$ cat config.mk
export PLATFORM = asap7
export DESIGN_NAME = adder_share_arbiter
export DESIGN_NICKNAME = d
export VERILOG_FILES = /design/src/rtl/adder_share_arbiter.sv
export SDC_FILE = /design/constraint.sdc
export NUM_CORES = 1
export LEC_CHECK = 0
export ABC_CLOCK_PERIOD_IN_PS = 280
export BUFFER_PORTS_ARGS = -buffer_cell BUFx4_ASAP7_75t_R
export CAP_MARGIN = 5
export CORE_MARGIN = 1.5
export CORE_UTILIZATION = 47
export CORNER = BC
export CTS_BUF_LIST = BUFx16f_ASAP7_75t_R
export DETAILED_ROUTE_END_ITERATION = 16
export PLACE_DENSITY = 0.84
export SLEW_MARGIN = 20
export SYNTH_ARGS = -nofsm -noshare
export SYNTH_HDL_FRONTEND = slang
export SYNTH_SLANG_ARGS = --single-unit
$ cat constraint.sdc
# times in ps, capacitances in fF
create_clock -name clock -period 280 [get_ports clock]
set_input_delay 14 -clock clock [delete_from_list [all_inputs] [get_ports clock]]
set_output_delay 14 -clock clock [all_outputs]
set_load 5 [all_outputs]
$ cat src/rtl/adder_share_arbiter.sv
// Round-robin arbiter that time-shares one adder among N_REQ requesters and
// returns results through a one-entry response register. Optional: ADDER_ARB_CARRY_EN.
module adder_share_arbiter #(
    parameter int N_REQ = 4,
    parameter int WIDTH = 8,
    parameter int ID_W  = 2
) (
    input  logic                   clock,
    input  logic                   reset,
    input  logic [N_REQ-1:0]       req_valid,
    output logic [N_REQ-1:0]       req_ready,
    input  logic [N_REQ*WIDTH-1:0] req_a,
    input  logic [N_REQ*WIDTH-1:0] req_b,
    output logic                   resp_valid,
    input  logic                   resp_ready,
    output logic [WIDTH-1:0]       resp_sum,
    output logic [ID_W-1:0]        resp_id
`ifdef ADDER_ARB_CARRY_EN
    ,
    output logic                   resp_carry
`endif
);

    typedef enum logic {
        EMPTY = 1'b0,
        FULL  = 1'b1
    } state_t;

    state_t            state;
    state_t            state_next;
    logic [ID_W-1:0]   rr_ptr;
    logic [ID_W-1:0]   winner;
    logic [ID_W-1:0]   scan_idx;
    int                scan_int;
    logic              found;
    logic              can_accept;
    logic              grant;
    logic [WIDTH-1:0]  a_arr [N_REQ];
    logic [WIDTH-1:0]  b_arr [N_REQ];
    logic [WIDTH-1:0]  a_sel;
    logic [WIDTH-1:0]  b_sel;

    for (genvar i = 0; i < N_REQ; i++) begin : g_unpack
        assign a_arr[i] = req_a[i*WIDTH +: WIDTH];
        assign b_arr[i] = req_b[i*WIDTH +: WIDTH];
    end

    // NOTE: every variable written in always_comb gets a default first, so no path leaves it unassigned and infers a latch.
    always_comb begin
        winner   = '0;
        found    = 1'b0;
        scan_idx = '0;
        scan_int = 0;
        for (int k = 0; k < N_REQ; k++) begin
            scan_int = int'(rr_ptr) + k;
            if (scan_int >= N_REQ) begin
                scan_int = scan_int - N_REQ;
            end
            scan_idx = ID_W'(scan_int);
            if (!found && req_valid[scan_idx]) begin
                found  = 1'b1;
                winner = scan_idx;
            end
        end
    end

    assign can_accept = (state == EMPTY) || (resp_valid && resp_ready);

    // Reset gates the grant: state already reads EMPTY while reset is high.
    always_comb begin
        req_ready = '0;
        if (!reset && can_accept && found) begin
            req_ready[winner] = 1'b1;
        end
    end

    assign grant = |req_ready;
    assign a_sel = a_arr[winner];
    assign b_sel = b_arr[winner];

`ifdef ADDER_ARB_CARRY_EN
    logic [WIDTH:0] sum_full;
    assign sum_full = {1'b0, a_sel} + {1'b0, b_sel};
`else
    logic [WIDTH-1:0] sum_full;
    assign sum_full = a_sel + b_sel;
`endif

    // NOTE: sequential state uses non-blocking assignments so every register samples pre-edge values.
    always_ff @(posedge clock or posedge reset) begin
        if (reset) begin
            state <= EMPTY;
        end else begin
            state <= state_next;
        end
    end

    always_comb begin
        state_next = state;
        case (state)
            EMPTY: if (grant) state_next = FULL;
            FULL:  if (!grant && resp_ready) state_next = EMPTY;
            default: state_next = EMPTY;
        endcase
    end

    always_comb begin
        resp_valid = (state == FULL);
    end

    // NOTE: the response datapath registers are reset too, because their cleared values are observable outputs.
    always_ff @(posedge clock or posedge reset) begin
        if (reset) begin
            resp_sum <= '0;
            resp_id  <= '0;
            rr_ptr   <= '0;
`ifdef ADDER_ARB_CARRY_EN
            resp_carry <= 1'b0;
`endif
        end else if (grant) begin
            resp_sum <= sum_full[WIDTH-1:0];
            resp_id  <= winner;
            rr_ptr   <= (winner == ID_W'(N_REQ - 1)) ? '0 : winner + 1'b1;
`ifdef ADDER_ARB_CARRY_EN
            resp_carry <= sum_full[WIDTH];
`endif
        end
    end

endmodule

* Yosys cells after proc, flatten, opt, wreduce, memory -nomap -nowiden
Index checks and enable logic that the tools add are counted.
** Storage, ports and cells
- Output and inout bits :: 15
- Bits of input ports :: 71
- Flip-flop bits (word level) :: 13
- Logic and storage cells :: 75
** Cells by class
- Muxes and demuxes :: 33
- Equal/unequal tests :: 1
- Bitwise operators :: 2
- Reduce and logical (&&, ||, !) cells :: 15
- $add $sub $neg :: 9
- $lt $le $gt $ge :: 11
** Operators by type and width (number)
- binary-select mux 8 bit (select 2 bit) :: 2
- two-way mux 8 bit :: 4
- two-way mux 2 bit :: 9
- less-than comparator 2 x 3 -> 1 bit (second input constant) :: 5
- >= comparator 3 bit (second input constant) :: 4
- two-way mux 1 bit :: 11
- adder 8 bit :: 1
- binary-select mux 1 bit (select 2 bit) :: 4
- logical AND 1 bit :: 8
- subtractor 2 x 1 -> 2 bit (second input constant) :: 4
- adder 2 x 2 -> 3 bit (second input constant) :: 2
- zero test 1 bit :: 5
- two-way mux 4 bit :: 1
- OR reduction 4 bit :: 1
- adder 2 x 1 -> 3 bit (second input constant) :: 1
- >= comparator 2 x 3 -> 1 bit (second input constant) :: 1
- inverter 2 -> 3 bit :: 1
- adder 2 x 1 -> 2 bit (second input constant) :: 1
- demux 1 bit (select 2 bit) :: 1
- equality test 2 bit (second input constant) :: 1
- >= comparator 2 x 1 -> 1 bit (second input constant) :: 1
- one-hot mux 1 bit (2 select lines) :: 1
- logical OR 1 bit :: 1
- inverter 1 bit :: 1

* Longest topological paths before layout
Gate-level depths: netlist (run 1).
- Depth in word-level cells :: 24
- Depth in mapped cells :: 13
- Depth with buffers taken out :: 12

* Worst setup path after synthesis (run 1)
Ideal clock, no wire load.
- Kind :: reg-to-reg
- Start :: reg rr_ptr[1]
- End :: reg resp_sum[6]
- Setup slack :: -20.4 ps
- Required time :: 264.6 ps
- Stages on the path, launching flop included :: 14
- Setup time :: 15.4 ps
- Arrival time :: 285.0 ps
- Clock period less this slack :: 300.4 ps
- Buffers on the path :: 1
- Path through :: DFFASRHQNx1 OAI21x1 AO221x2 BUFx3 OA21x2 AND2x2 OA22x2 AND2x2 FAx1 INVx1 AO221x1 AO221x1 AND4x1 AOI221x1
** On the way
- Cells in the longest elaborated chain, start to end :: 20
- Elaborated cells on any way between the ends :: 53
- Those cells by class :: add/sub: 8; order compare: 6; mux: 29; bitwise: 1; reduce/logical: 9
** Ends and longest elaborated chain
- start, declared :: RTL line 31 : logic [ID_W-1:0] rr_ptr;
- start signal, assigned :: RTL line 123 : rr_ptr <= (winner == ID_W'(N_REQ - 1)) ? '0 : winner + 1'b1;
- branches (longest 20 deep; another with adder 2 x 1 -> 3 bit)
- end signal, assigned :: RTL line 121 : resp_sum <= sum_full[WIDTH-1:0];
- end, declared :: RTL line 16 : output logic [WIDTH-1:0] resp_sum,
Parallel ways; which one is timed is not known. The select of a mux whose other input is x is not followed.
A chain may end at the register's enable or synchronous reset.

* Worst setup path in the final report (run 1)
- Start :: reg rr_ptr[1]
- End :: reg resp_sum[5]
Same word-level chain as after synthesis.

==> qor.txt, run 1 <==
Area delta synth->final = 51.3%
Hold Path Class = in -> reg
Die area = 122 um2
Sequential share of power = 0.092
Leakage power = 0.0266 uW
Ratio of cells with drive above 1 in the final layout = 0.668
Synth Area per Inst = 0.133 um2
Top delay family on crit path = compound AO/OA/AOI/OAI gates
CTS Sinks = 13
# nets final = 437
Routed WL = 829 um
Clock Latency Late Sink = 28 ps
Worst Path Class, Setup = reg -> reg
Slowest Stage Delay on Critical Path = 47 ps
Dpl ws = -9.66 ps
Final cell count without fillers = 422
Violated checks = negative setup slack
Unique masters post-synth = 38
Commonest non-fill, non-tap cells in the layout = BUFx4, BUFx3, OA211x2, AO21x1, AO211x2
Clock power share = 0.089
Final WS setup = -12.4 ps
Final hold vios = 0
Most common cell after layout, fill and taps aside = BUFx4
Cell Rows = 29
Filler Cell Count = 285
Outcome = complete, but fails checks
Vias in the first global route = 2805
Critical Path RT = 294 ps
Pins Over Slew Limit = 0
Crit path buf inv count = 2
Final Cycle Share = 1.04
Clock Path Buffers = 2
Yosys reg bits = 13
M4 usage = 0.0372
Core area = 62.6 um2
Unrepaired setup endpoints after global routing = true
Final ANT Viol Nets = 0
Worst Setup End Kind = flop
Router iterations before antenna repair = 3
Worst Skew = 1.08 ps
Prevailing post-synth register cell = DFFASRHQNx1
Port Buffers = 85
Clock root cell = BUFx16f
Initial Util = 0.486
IO Pins = 86
Final Setup Violations = 4
Synth warnings = 1
Placed cells = 403
Post-synthesis sequential area ratio = 0.162
Int Pwr = 897 uW
DRC = 0
Worst Path Arrival = 306 ps
Total CTS buffers = 3
CP Launch Type = flop
Number of diodes = 0
Post-Syn Instances = 228
Pwr dens = 32100 nW/um2
Worst slew pin tran = 88.4 ps
Post-synth design cell area = 30.4 um2
Switch share = 0.393
Slew margin rel. = 0.724
Largest net degree at the start of global routing = 20
Critical path, cell by cell = OAI21x1 -> AO221x2 -> OAI21x1 -> BUFx6f -> BUFx3 -> AO211x2 -> OA211x2 -> OA222x2 -> OA211x2 -> OA21x2 -> OA31x2
Routed wire per std cell = 1.96 um
Clock Pin Slew Worst Setup and Hold Paths = 7 ps
NetSw = 581 uW
Worst IR Drop VDD = 7.83 mV
Logic pwr share = 0.819
Vias = 2891
Global-route wire length before repair = 1300 um
Final Critical Period = 292 ps
Max Freq = 3.42 GHz
Max Cap Viol = 0
Total gr overflow = 0
Chip height = 11.0 um
Worst path slowest cell = DFFASRHQNx1
Crit Path Max Fanout = 6
GRT Resource Usage Total = 0.0798
M3 Resource Use GR = 0.164
Via density = 6.85
Initial drt markers = 62
Layer with the highest usage = M3
Ys async rst share = 1.00
GPL Wtd Cong = 0.522
Die W = 11.0 um
TritonCTS clock tree = built
M2 Use GR = 0.159
Htree depth = 1
Final HPWL DP = 679 um
[cell type report]
cell class	instances	area, um2	area share
timing repair buffer	139	14.2	0.309
clock buffer	3	0.962	0.0209
inverter	17	0.744	0.0161
sequential	13	4.93	0.107
multi-input combinational	178	22.9	0.497
tap	58	1.69	0.0367
clock inverter	1	0.0437	0.000950
tie	13	0.569	0.0123
[state kept, by name (all words and copies together) (netlist names)]
signal	flops
resp_id	2
rr_ptr	2
resp_sum	8
resp_valid	1
[worst register-to-register path, stage by stage (launching register included)]
cell	delay (ps)
DFFASRHQNx1	47
OAI21x1	10
AO221x2	35
OAI21x1	14
BUFx6f	20
BUFx3	17
AO211x2	23
OA211x2	22
OA222x2	25
OA211x2	26
OA21x2	19
OA31x2	19
[Yosys cell counts (3+ instances only)]
library cell,n,share of area
BUFx3,6,0.017
INVx1,17,0.024
AND2x2,19,0.055
NOR2x1,5,0.014
AND3x1,6,0.017
OA211x2,35,0.13
OA22x2,3,0.014
OA21x2,10,0.034
AOI211x1,14,0.080
XNOR2x2,5,0.026
NAND2x1,7,0.020
OAI21x1,5,0.019
AO211x2,19,0.15
BUFx2,8,0.019
OR2x2,4,0.011
DFFASRHQNx1,13,0.16
AO21x1,21,0.060
AO221x1,3,0.014
[timing repair]
item | CTS | global route
resized for setup | 6 | 3
endpoints found under the setup margin | 4 | 6
hold buffers | 0 | 0
pin swaps | 14 | 9
setup buffers | 9 | 4
gates cloned | 3 | 0
[final timing paths]
check,startpoint,to,slack [ps],cells past startpoint
hold reg to reg,resp_sum[7],resp_sum[7],46,1
setup / recovery,rr_ptr[1],resp_sum[5],-12,11
max in group asynchronous,reset,rr_ptr[0],254,2
setup reg to reg,rr_ptr[1],resp_sum[5],-12,11
hold / removal,resp_ready,resp_valid,10,3
min in group asynchronous,reset,resp_valid,11,2
[power by group through the flow]
stage               logic, uW  clock network, uW  registers (uW)
floorplan                 869                  0             137
detailed placement       1130                  0             137
CTS                      1190                132             136
global placement         1110                  0             137
finish                   1210                131             136
global route             1250                135             138
[routing by layer]
layer | wire length, um | vias to the layer above
M7 | 0 | -
M6 | 0 | 0
M5 | 46 | 0
M4 | 83 | 51
M3 | 405 | 178
M2 | 293 | 1528
M1 | - | 1134
[metrics by stage]
step	setup TNS [ps]	instance area (um2)	total power, uW	utilization	hold slack (ps)
global route	-72.6	46.0	1530	0.736	9.38
floorplan	-37.8	31.0	1010	-	17.5
finish	-44.4	46.0	1480	0.736	10.0
CTS	-29.0	45.6	1460	0.729	9.38
global placement	-17.8	43.4	1250	0.693	38.2
detailed placement	-32.2	43.4	1260	0.693	38.9
[logic make-up after synthesis]
family	after synthesis	synth area share
AOI/OAI and AO/OA	122	0.563
xor gates and xnor gates	7	0.0374
adders and majority gates	2	0.0110
buffers and inverters	36	0.0867
DFF	13	0.162
other	1	0.00144
and+or+nand+nor	47	0.139
(Power assumes the default switching activity.)
==> run 2, diff against run 1 <==
--- a/config.mk
+++ b/config.mk
@@ -7,7 +7,8 @@
 export LEC_CHECK = 0
+export ABC_AREA = 1
 export ABC_CLOCK_PERIOD_IN_PS = 280
 export BUFFER_PORTS_ARGS = -buffer_cell BUFx4_ASAP7_75t_R
-export CAP_MARGIN = 5
+export CAP_MARGIN = 20
 export CORE_MARGIN = 1.5
-export CORE_UTILIZATION = 47
+export CORE_UTILIZATION = 48
 export CORNER = BC
==> constraint.sdc (replaced) <==
# times in ps, capacitances in fF
create_clock -name clock -period 280 [get_ports clock]
set_input_delay 56 -clock clock [delete_from_list [all_inputs] [get_ports clock]]
set_output_delay 56 -clock clock [all_outputs]
set_load 5 [all_outputs]
==> qor.txt, run 2 <==
Outcome = complete, but fails checks
Violated checks = negative setup slack
Initial Util = 0.496
Routed wire per std cell = 1.81 um
Die area = 134 um2
Htree depth = 1
Yosys reg bits = 13
Final HPWL DP = 777 um
IO Pins = 86
Die W = 11.6 um
Post-Route Setup TNS = -820 ps
Final WS setup = -85.1 ps
Final Setup Violations = 13
Top delay family on crit path = simple AND/OR/NAND/NOR gates
Commonest non-fill, non-tap cells in the layout = BUFx4, BUFx3, INVx1, OAI21x1, NOR2x1
Slowest Stage Delay on Critical Path = 48 ps
Total gr overflow = 0
Number of diodes = 0
M2 Use GR = 0.163
Vias in the first global route = 3536
Slew margin rel. = 0.754
Port Buffers = 85
Clock Path Buffers = 2
Routed WL = 1070 um
Reg2reg start = rr_ptr[0]
Post-synthesis sequential area ratio = 0.139
Area delta synth->final = 61.7%
Clock Pin Slew Worst Setup and Hold Paths = 7 ps
Largest net degree at the start of global routing = 18
Worst Path Arrival = 379 ps
Yosys top cell by area = OAI21x1
Final Cycle Share = 1.30
Vias = 3649
Commonest cells in the netlist = INVx1, NOR2x1, OAI21x1
FF-to-FF setup slack = -85 ps
Crit Path Max Fanout = 8
Router iterations before antenna repair = 2
TritonCTS clock tree = built
Unique masters post-synth = 26
M4 usage = 0.0278
Layer with the highest usage = M3
DRC = 0
Worst Path Class, Setup = reg -> reg
Critical path, cell by cell = BUFx6f -> BUFx6f -> NOR2x2 -> NOR2x2 -> NOR2x2 -> NOR2x2 -> NAND2x2 -> NOR2x1 -> INVx1 -> OAI21x1 -> BUFx6f -> OAI21x1 -> NAND2x1 -> NAND2x1 -> INVx2 -> FAx1 -> NOR3x1 -> OAI21x1 -> XNOR2x2 -> OAI21x1
GPL Wtd Cong = 0.544
Dpl ws = -75.5 ps
Prevailing post-synth register cell = DFFASRHQNx1
Worst path slowest cell = DFFASRHQNx1
Synth warnings = 1
CP Launch Type = flop
GRT Resource Usage Total = 0.0861
Initial drt markers = 64
Global-route wire length before repair = 1550 um
Ratio of cells with drive above 1 in the final layout = 0.455
Hold_ws = 38.6 ps
Most common cell in the netlist = INVx1
CTS Sinks = 13
Critical path origin = rr_ptr[0]
Most common cell after layout, fill and taps aside = BUFx4
Worst slew pin tran = 78.8 ps
Post-synth design cell area = 35.4 um2
Max Cap Viol = 0
Max FFs per register = 8
M3 Resource Use GR = 0.189
Total CTS buffers = 3
Most flops, register = resp_sum
Worst Setup End Kind = flop
Core area = 71.4 um2
Worst Min Path Start = resp_valid
Synth top area share = 0.162
Worst Skew = 0.952 ps
Synth Area per Inst = 0.103 um2
# nets final = 601
Crit path buf inv count = 5
Hold Path Class = reg -> reg
Post-Syn Instances = 343
Final ANT Viol Nets = 0
Chip height = 11.6 um
Cell Rows = 31
Synth top area cells = OAI21x1, NOR2x1, DFFASRHQNx1
Critical Path RT = 294 ps
Final Critical Period = 365 ps
Ys async rst share = 1.00
Pins Over Slew Limit = 0
Top Registers = resp_sum (8), resp_id (2), rr_ptr (2)
Clock root cell = BUFx16f
Clock Latency Late Sink = 27 ps
Unrepaired setup endpoints after global routing = true
Final hold vios = 0
Via density = 6.18
Max Freq = 2.74 GHz
run 2: changes by cell type in the layout (fill, tap and decap cells not counted), sizes merged, moves of 35 or more:
cell / before / now
OAI21: 5 / 49
NAND2: 7 / 44
NOR2: 5 / 59
OA211: 35 / 0
BUF: 142 / 187
AOI21: 2 / 38
INV: 18 / 69
run 2: layout make-up:
| type | count | area, um2 |
|---|---|---|
| Inverter | 68 | 3.12 |
| Fill cell | 306 | 14.2 |
| Timing Repair Buffer | 184 | 18.8 |
| Multi-Input combinational cell | 246 | 27.0 |
| Clock buffer | 3 | 0.962 |
| Sequential cell | 13 | 4.93 |
| Tie cell | 13 | 0.569 |
| Clock inverter | 1 | 0.0437 |
| Tap cell | 62 | 1.81 |
run 2: final timing paths:
check / endpoint / depth (start not counted)
worst max-delay path: resp_sum[6] / 20
worst min-delay path: resp_valid / 1
worst max register to register: resp_sum[6] / 20
worst min register to register: resp_valid / 1
max in group asynchronous: resp_sum[0] / 2
min in group asynchronous: resp_valid / 2
run 2: stage by stage:
stage,utilization,std cells,cell area [um2]
after CTS,0.778,577,55.5
after detailed placement,0.730,559,52.1
after global routing,0.801,590,57.2
final,0.801,590,57.2
after floorplan,-,355,36.3
after global placement,0.730,559,52.1
run 2: cell families after synthesis:
logic type | synth area share
adders and majority gates | 0.00577
buffers and inverters | 0.129
xor gates and xnor gates | 0.0602
AOI/OAI and AO/OA | 0.326
and+or+nand+nor | 0.339
DFF | 0.139
other | 0.00124
run 2: what timing repair did:
action / in CTS / in global routing
setup buffers: 15 / 13
cloned: 1 / 2
setup endpoints to repair: 13 / 14
pin swaps: 22 / 24
resized for setup: 30 / 14
hold buffers: 0 / 0
run 2: per-layer routing:
layer	wire length (um)	vias up
M6	0	0
M1	-	1416
M4	107	54
M7	0	-
M5	65	0
M2	338	1924
M3	558	255
Power of run 2 is left out: the tool's default activity adds up to more than one toggle a clock period on the data nets, which glitch-free logic cannot reach.
==> run 3, diff against run 2 <==
- ABC_AREA: 1 -> not set
- CORE_MARGIN: 1.5 -> 1
- CORE_UTILIZATION: 48 -> 47
==> qor.txt, run 3 (same netlist as run 1, synthesis figures left out) <==
Critical Path RT = 292 ps
Worst Reg-to-Reg Cells = 13
Int Pwr = 895 uW
GRT Resource Usage Total = 0.0870
Final HPWL DP = 605 um
M3 wire len = 350 um
Pins Over Slew Limit = 0
Final Critical Period = 306 ps
Placed cells = 410
Clock Path Buffers = 2
Router iterations before antenna repair = 4
Violated checks = negative setup slack
M4 WL = 78 um
Initial Util = 0.486
Logic pwr share = 0.816
Hold Path Depth = 1
Outcome = complete, but fails checks
Port Buffers = 85
Hold_buf cts = 0
Total gr overflow = 0
Max Freq = 3.26 GHz
Clock Pin Slew Worst Setup and Hold Paths = 7 ps
Worst Min Path Start = resp_sum[6]
Commonest non-fill, non-tap cells in the layout = BUFx4, BUFx3, OA211x2, AO21x1, AO211x2
DRT M2 WL = 257 um
Worst Skew = 1.14 ps
Final hold vios = 0
Die area = 101 um2
Clock Latency Late Sink = 28 ps
Final Setup Violations = 6
Switch share = 0.391
Die W = 10.0 um
# nets final = 435
Crit Path Max Fanout = 5
Final Util = 0.736
Worst Path Arrival = 319 ps
Hold EP = resp_sum[6]
Final Cycle Share = 1.09
CP Launch Type = flop
Core area = 62.6 um2
Reg2reg end = resp_sum[6]
Top Registers = resp_sum (8), resp_id (2), rr_ptr (2)
Largest net degree at the start of global routing = 27
Worst Setup End Kind = flop
IO Pins = 86
Worst Path Class, Setup = reg -> reg
Initial drt markers = 84
Routed WL = 734 um
Post-Route Setup TNS = -88.3 ps
Ratio of cells with drive above 1 in the final layout = 0.669
Critical path, cell by cell = OAI21x1 -> AO221x2 -> BUFx3 -> OA21x2 -> AND2x2 -> OA22x2 -> AND2x4 -> FAx1 -> INVx1 -> AO221x1 -> AO221x1 -> AND4x1 -> AOI221x1
NetSw = 574 uW
Leakage power = 0.0268 uW
Number of diodes = 0
Clock power share = 0.089
Total CTS buffers = 3
Htree depth = 1
Worst IR Drop VDD = 7.16 mV
GPL Wtd Cong = 0.543
Clock root cell = BUFx16f
TritonCTS clock tree = built
Most frequent CP cell = AO221x1
Reg2reg start = rr_ptr[1]
Pwr dens = 31900 nW/um2
Vias = 2834
Final WS setup = -26.3 ps
Most common cell after layout, fill and taps aside = BUFx4
Unrepaired setup endpoints after global routing = true
Cell Rows = 29
DRC = 0
Global-route wire length before repair = 1170 um
Sequential share of power = 0.095
Via density = 6.75
Max FFs per register = 8
Slowest Stage Delay on Critical Path = 53 ps
Slew margin rel. = 0.732
CTS Sinks = 13
Hold Path Class = reg -> reg
Final cell count without fillers = 420
Area delta synth->final = 51.3%
Routed wire per std cell = 1.75 um
Worst slew pin tran = 85.6 ps
Chip height = 10.0 um
FF-to-FF setup slack = -26 ps
Vias in the first global route = 2719
Final ANT Viol Nets = 0
Most flops, register = resp_sum
Worst path slowest cell = DFFASRHQNx1
Max Cap Viol = 0
==> run 3: power groups by stage <==
stage               sequential, uW  combinational [uW]  clock [uW]
floorplan                      137                 870           0
global placement               139                1130           0
detailed placement             139                1150           0
CTS                            139                1170         132
global route                   141                1240         133
finish                         139                1200         131
==> run 3: layout make-up <==
cell class | count | area [um2]
clock buffers | 3 | 0.962
flip-flops and latches | 13 | 4.93
tie cells | 13 | 0.569
well taps | 58 | 1.69
multi-input cells | 178 | 22.9
fillers | 300 | 16.5
repair buffers | 137 | 14.1
clock inverters | 1 | 0.0583
inverters | 17 | 0.744
==> run 3: repair_timing <==
item / CTS / global route
gates cloned: 0 / 2
gates resized for setup: 3 / 7
endpoints found under the setup margin: 5 / 6
setup buffers: 2 / 4
pin swaps: 3 / 6
==> run 3: metal layers <==
| layer | vias to the layer above | GRT usage | share of wire |
|---|---|---|---|
| M6 | 0 | 0 | 0 |
| M7 | - | 0 | 0 |
| M2 | 1462 | 0.183 | 0.35 |
| M3 | 182 | 0.165 | 0.48 |
| M5 | 0 | 0.0362 | 0.064 |
| M1 | 1130 | - | - |
| M4 | 60 | 0.0412 | 0.11 |
==> run 3: per-stage QoR <==
step	total power [uW]	setup WS, ps	hold slack [ps]	instance area [um2]
finish	1470	-26.3	45.9	46.0
CTS	1440	-19.3	46.0	45.4
detailed placement	1290	-37.4	45.0	44.0
floorplan	1010	-19.7	43.5	31.0
global route	1510	-30.0	47.4	46.0
global placement	1270	-36.0	45.7	44.0
==> run 3: how the worst max path moves through the flow <==
stage	slack (ps)	start	end
after floorplan	-20	rr_ptr[1]	resp_sum[6]
after global placement	-36	req_valid[1]	resp_sum[6]
after detailed placement	-37	req_valid[1]	resp_sum[7]
after CTS	-19	rr_ptr[1]	resp_sum[6]
after global routing	-30	rr_ptr[1]	resp_sum[6]
final	-26	rr_ptr[1]	resp_sum[6]
==> run 3: critical path, delay by kind of cell, from the launching register on <==
kind | cells | cell delay [ps]
compound gates | 7 | 145
flops | 1 | 53
simple gates | 3 | 47
buf+inv | 2 | 28
fa+ha+maj | 1 | 15
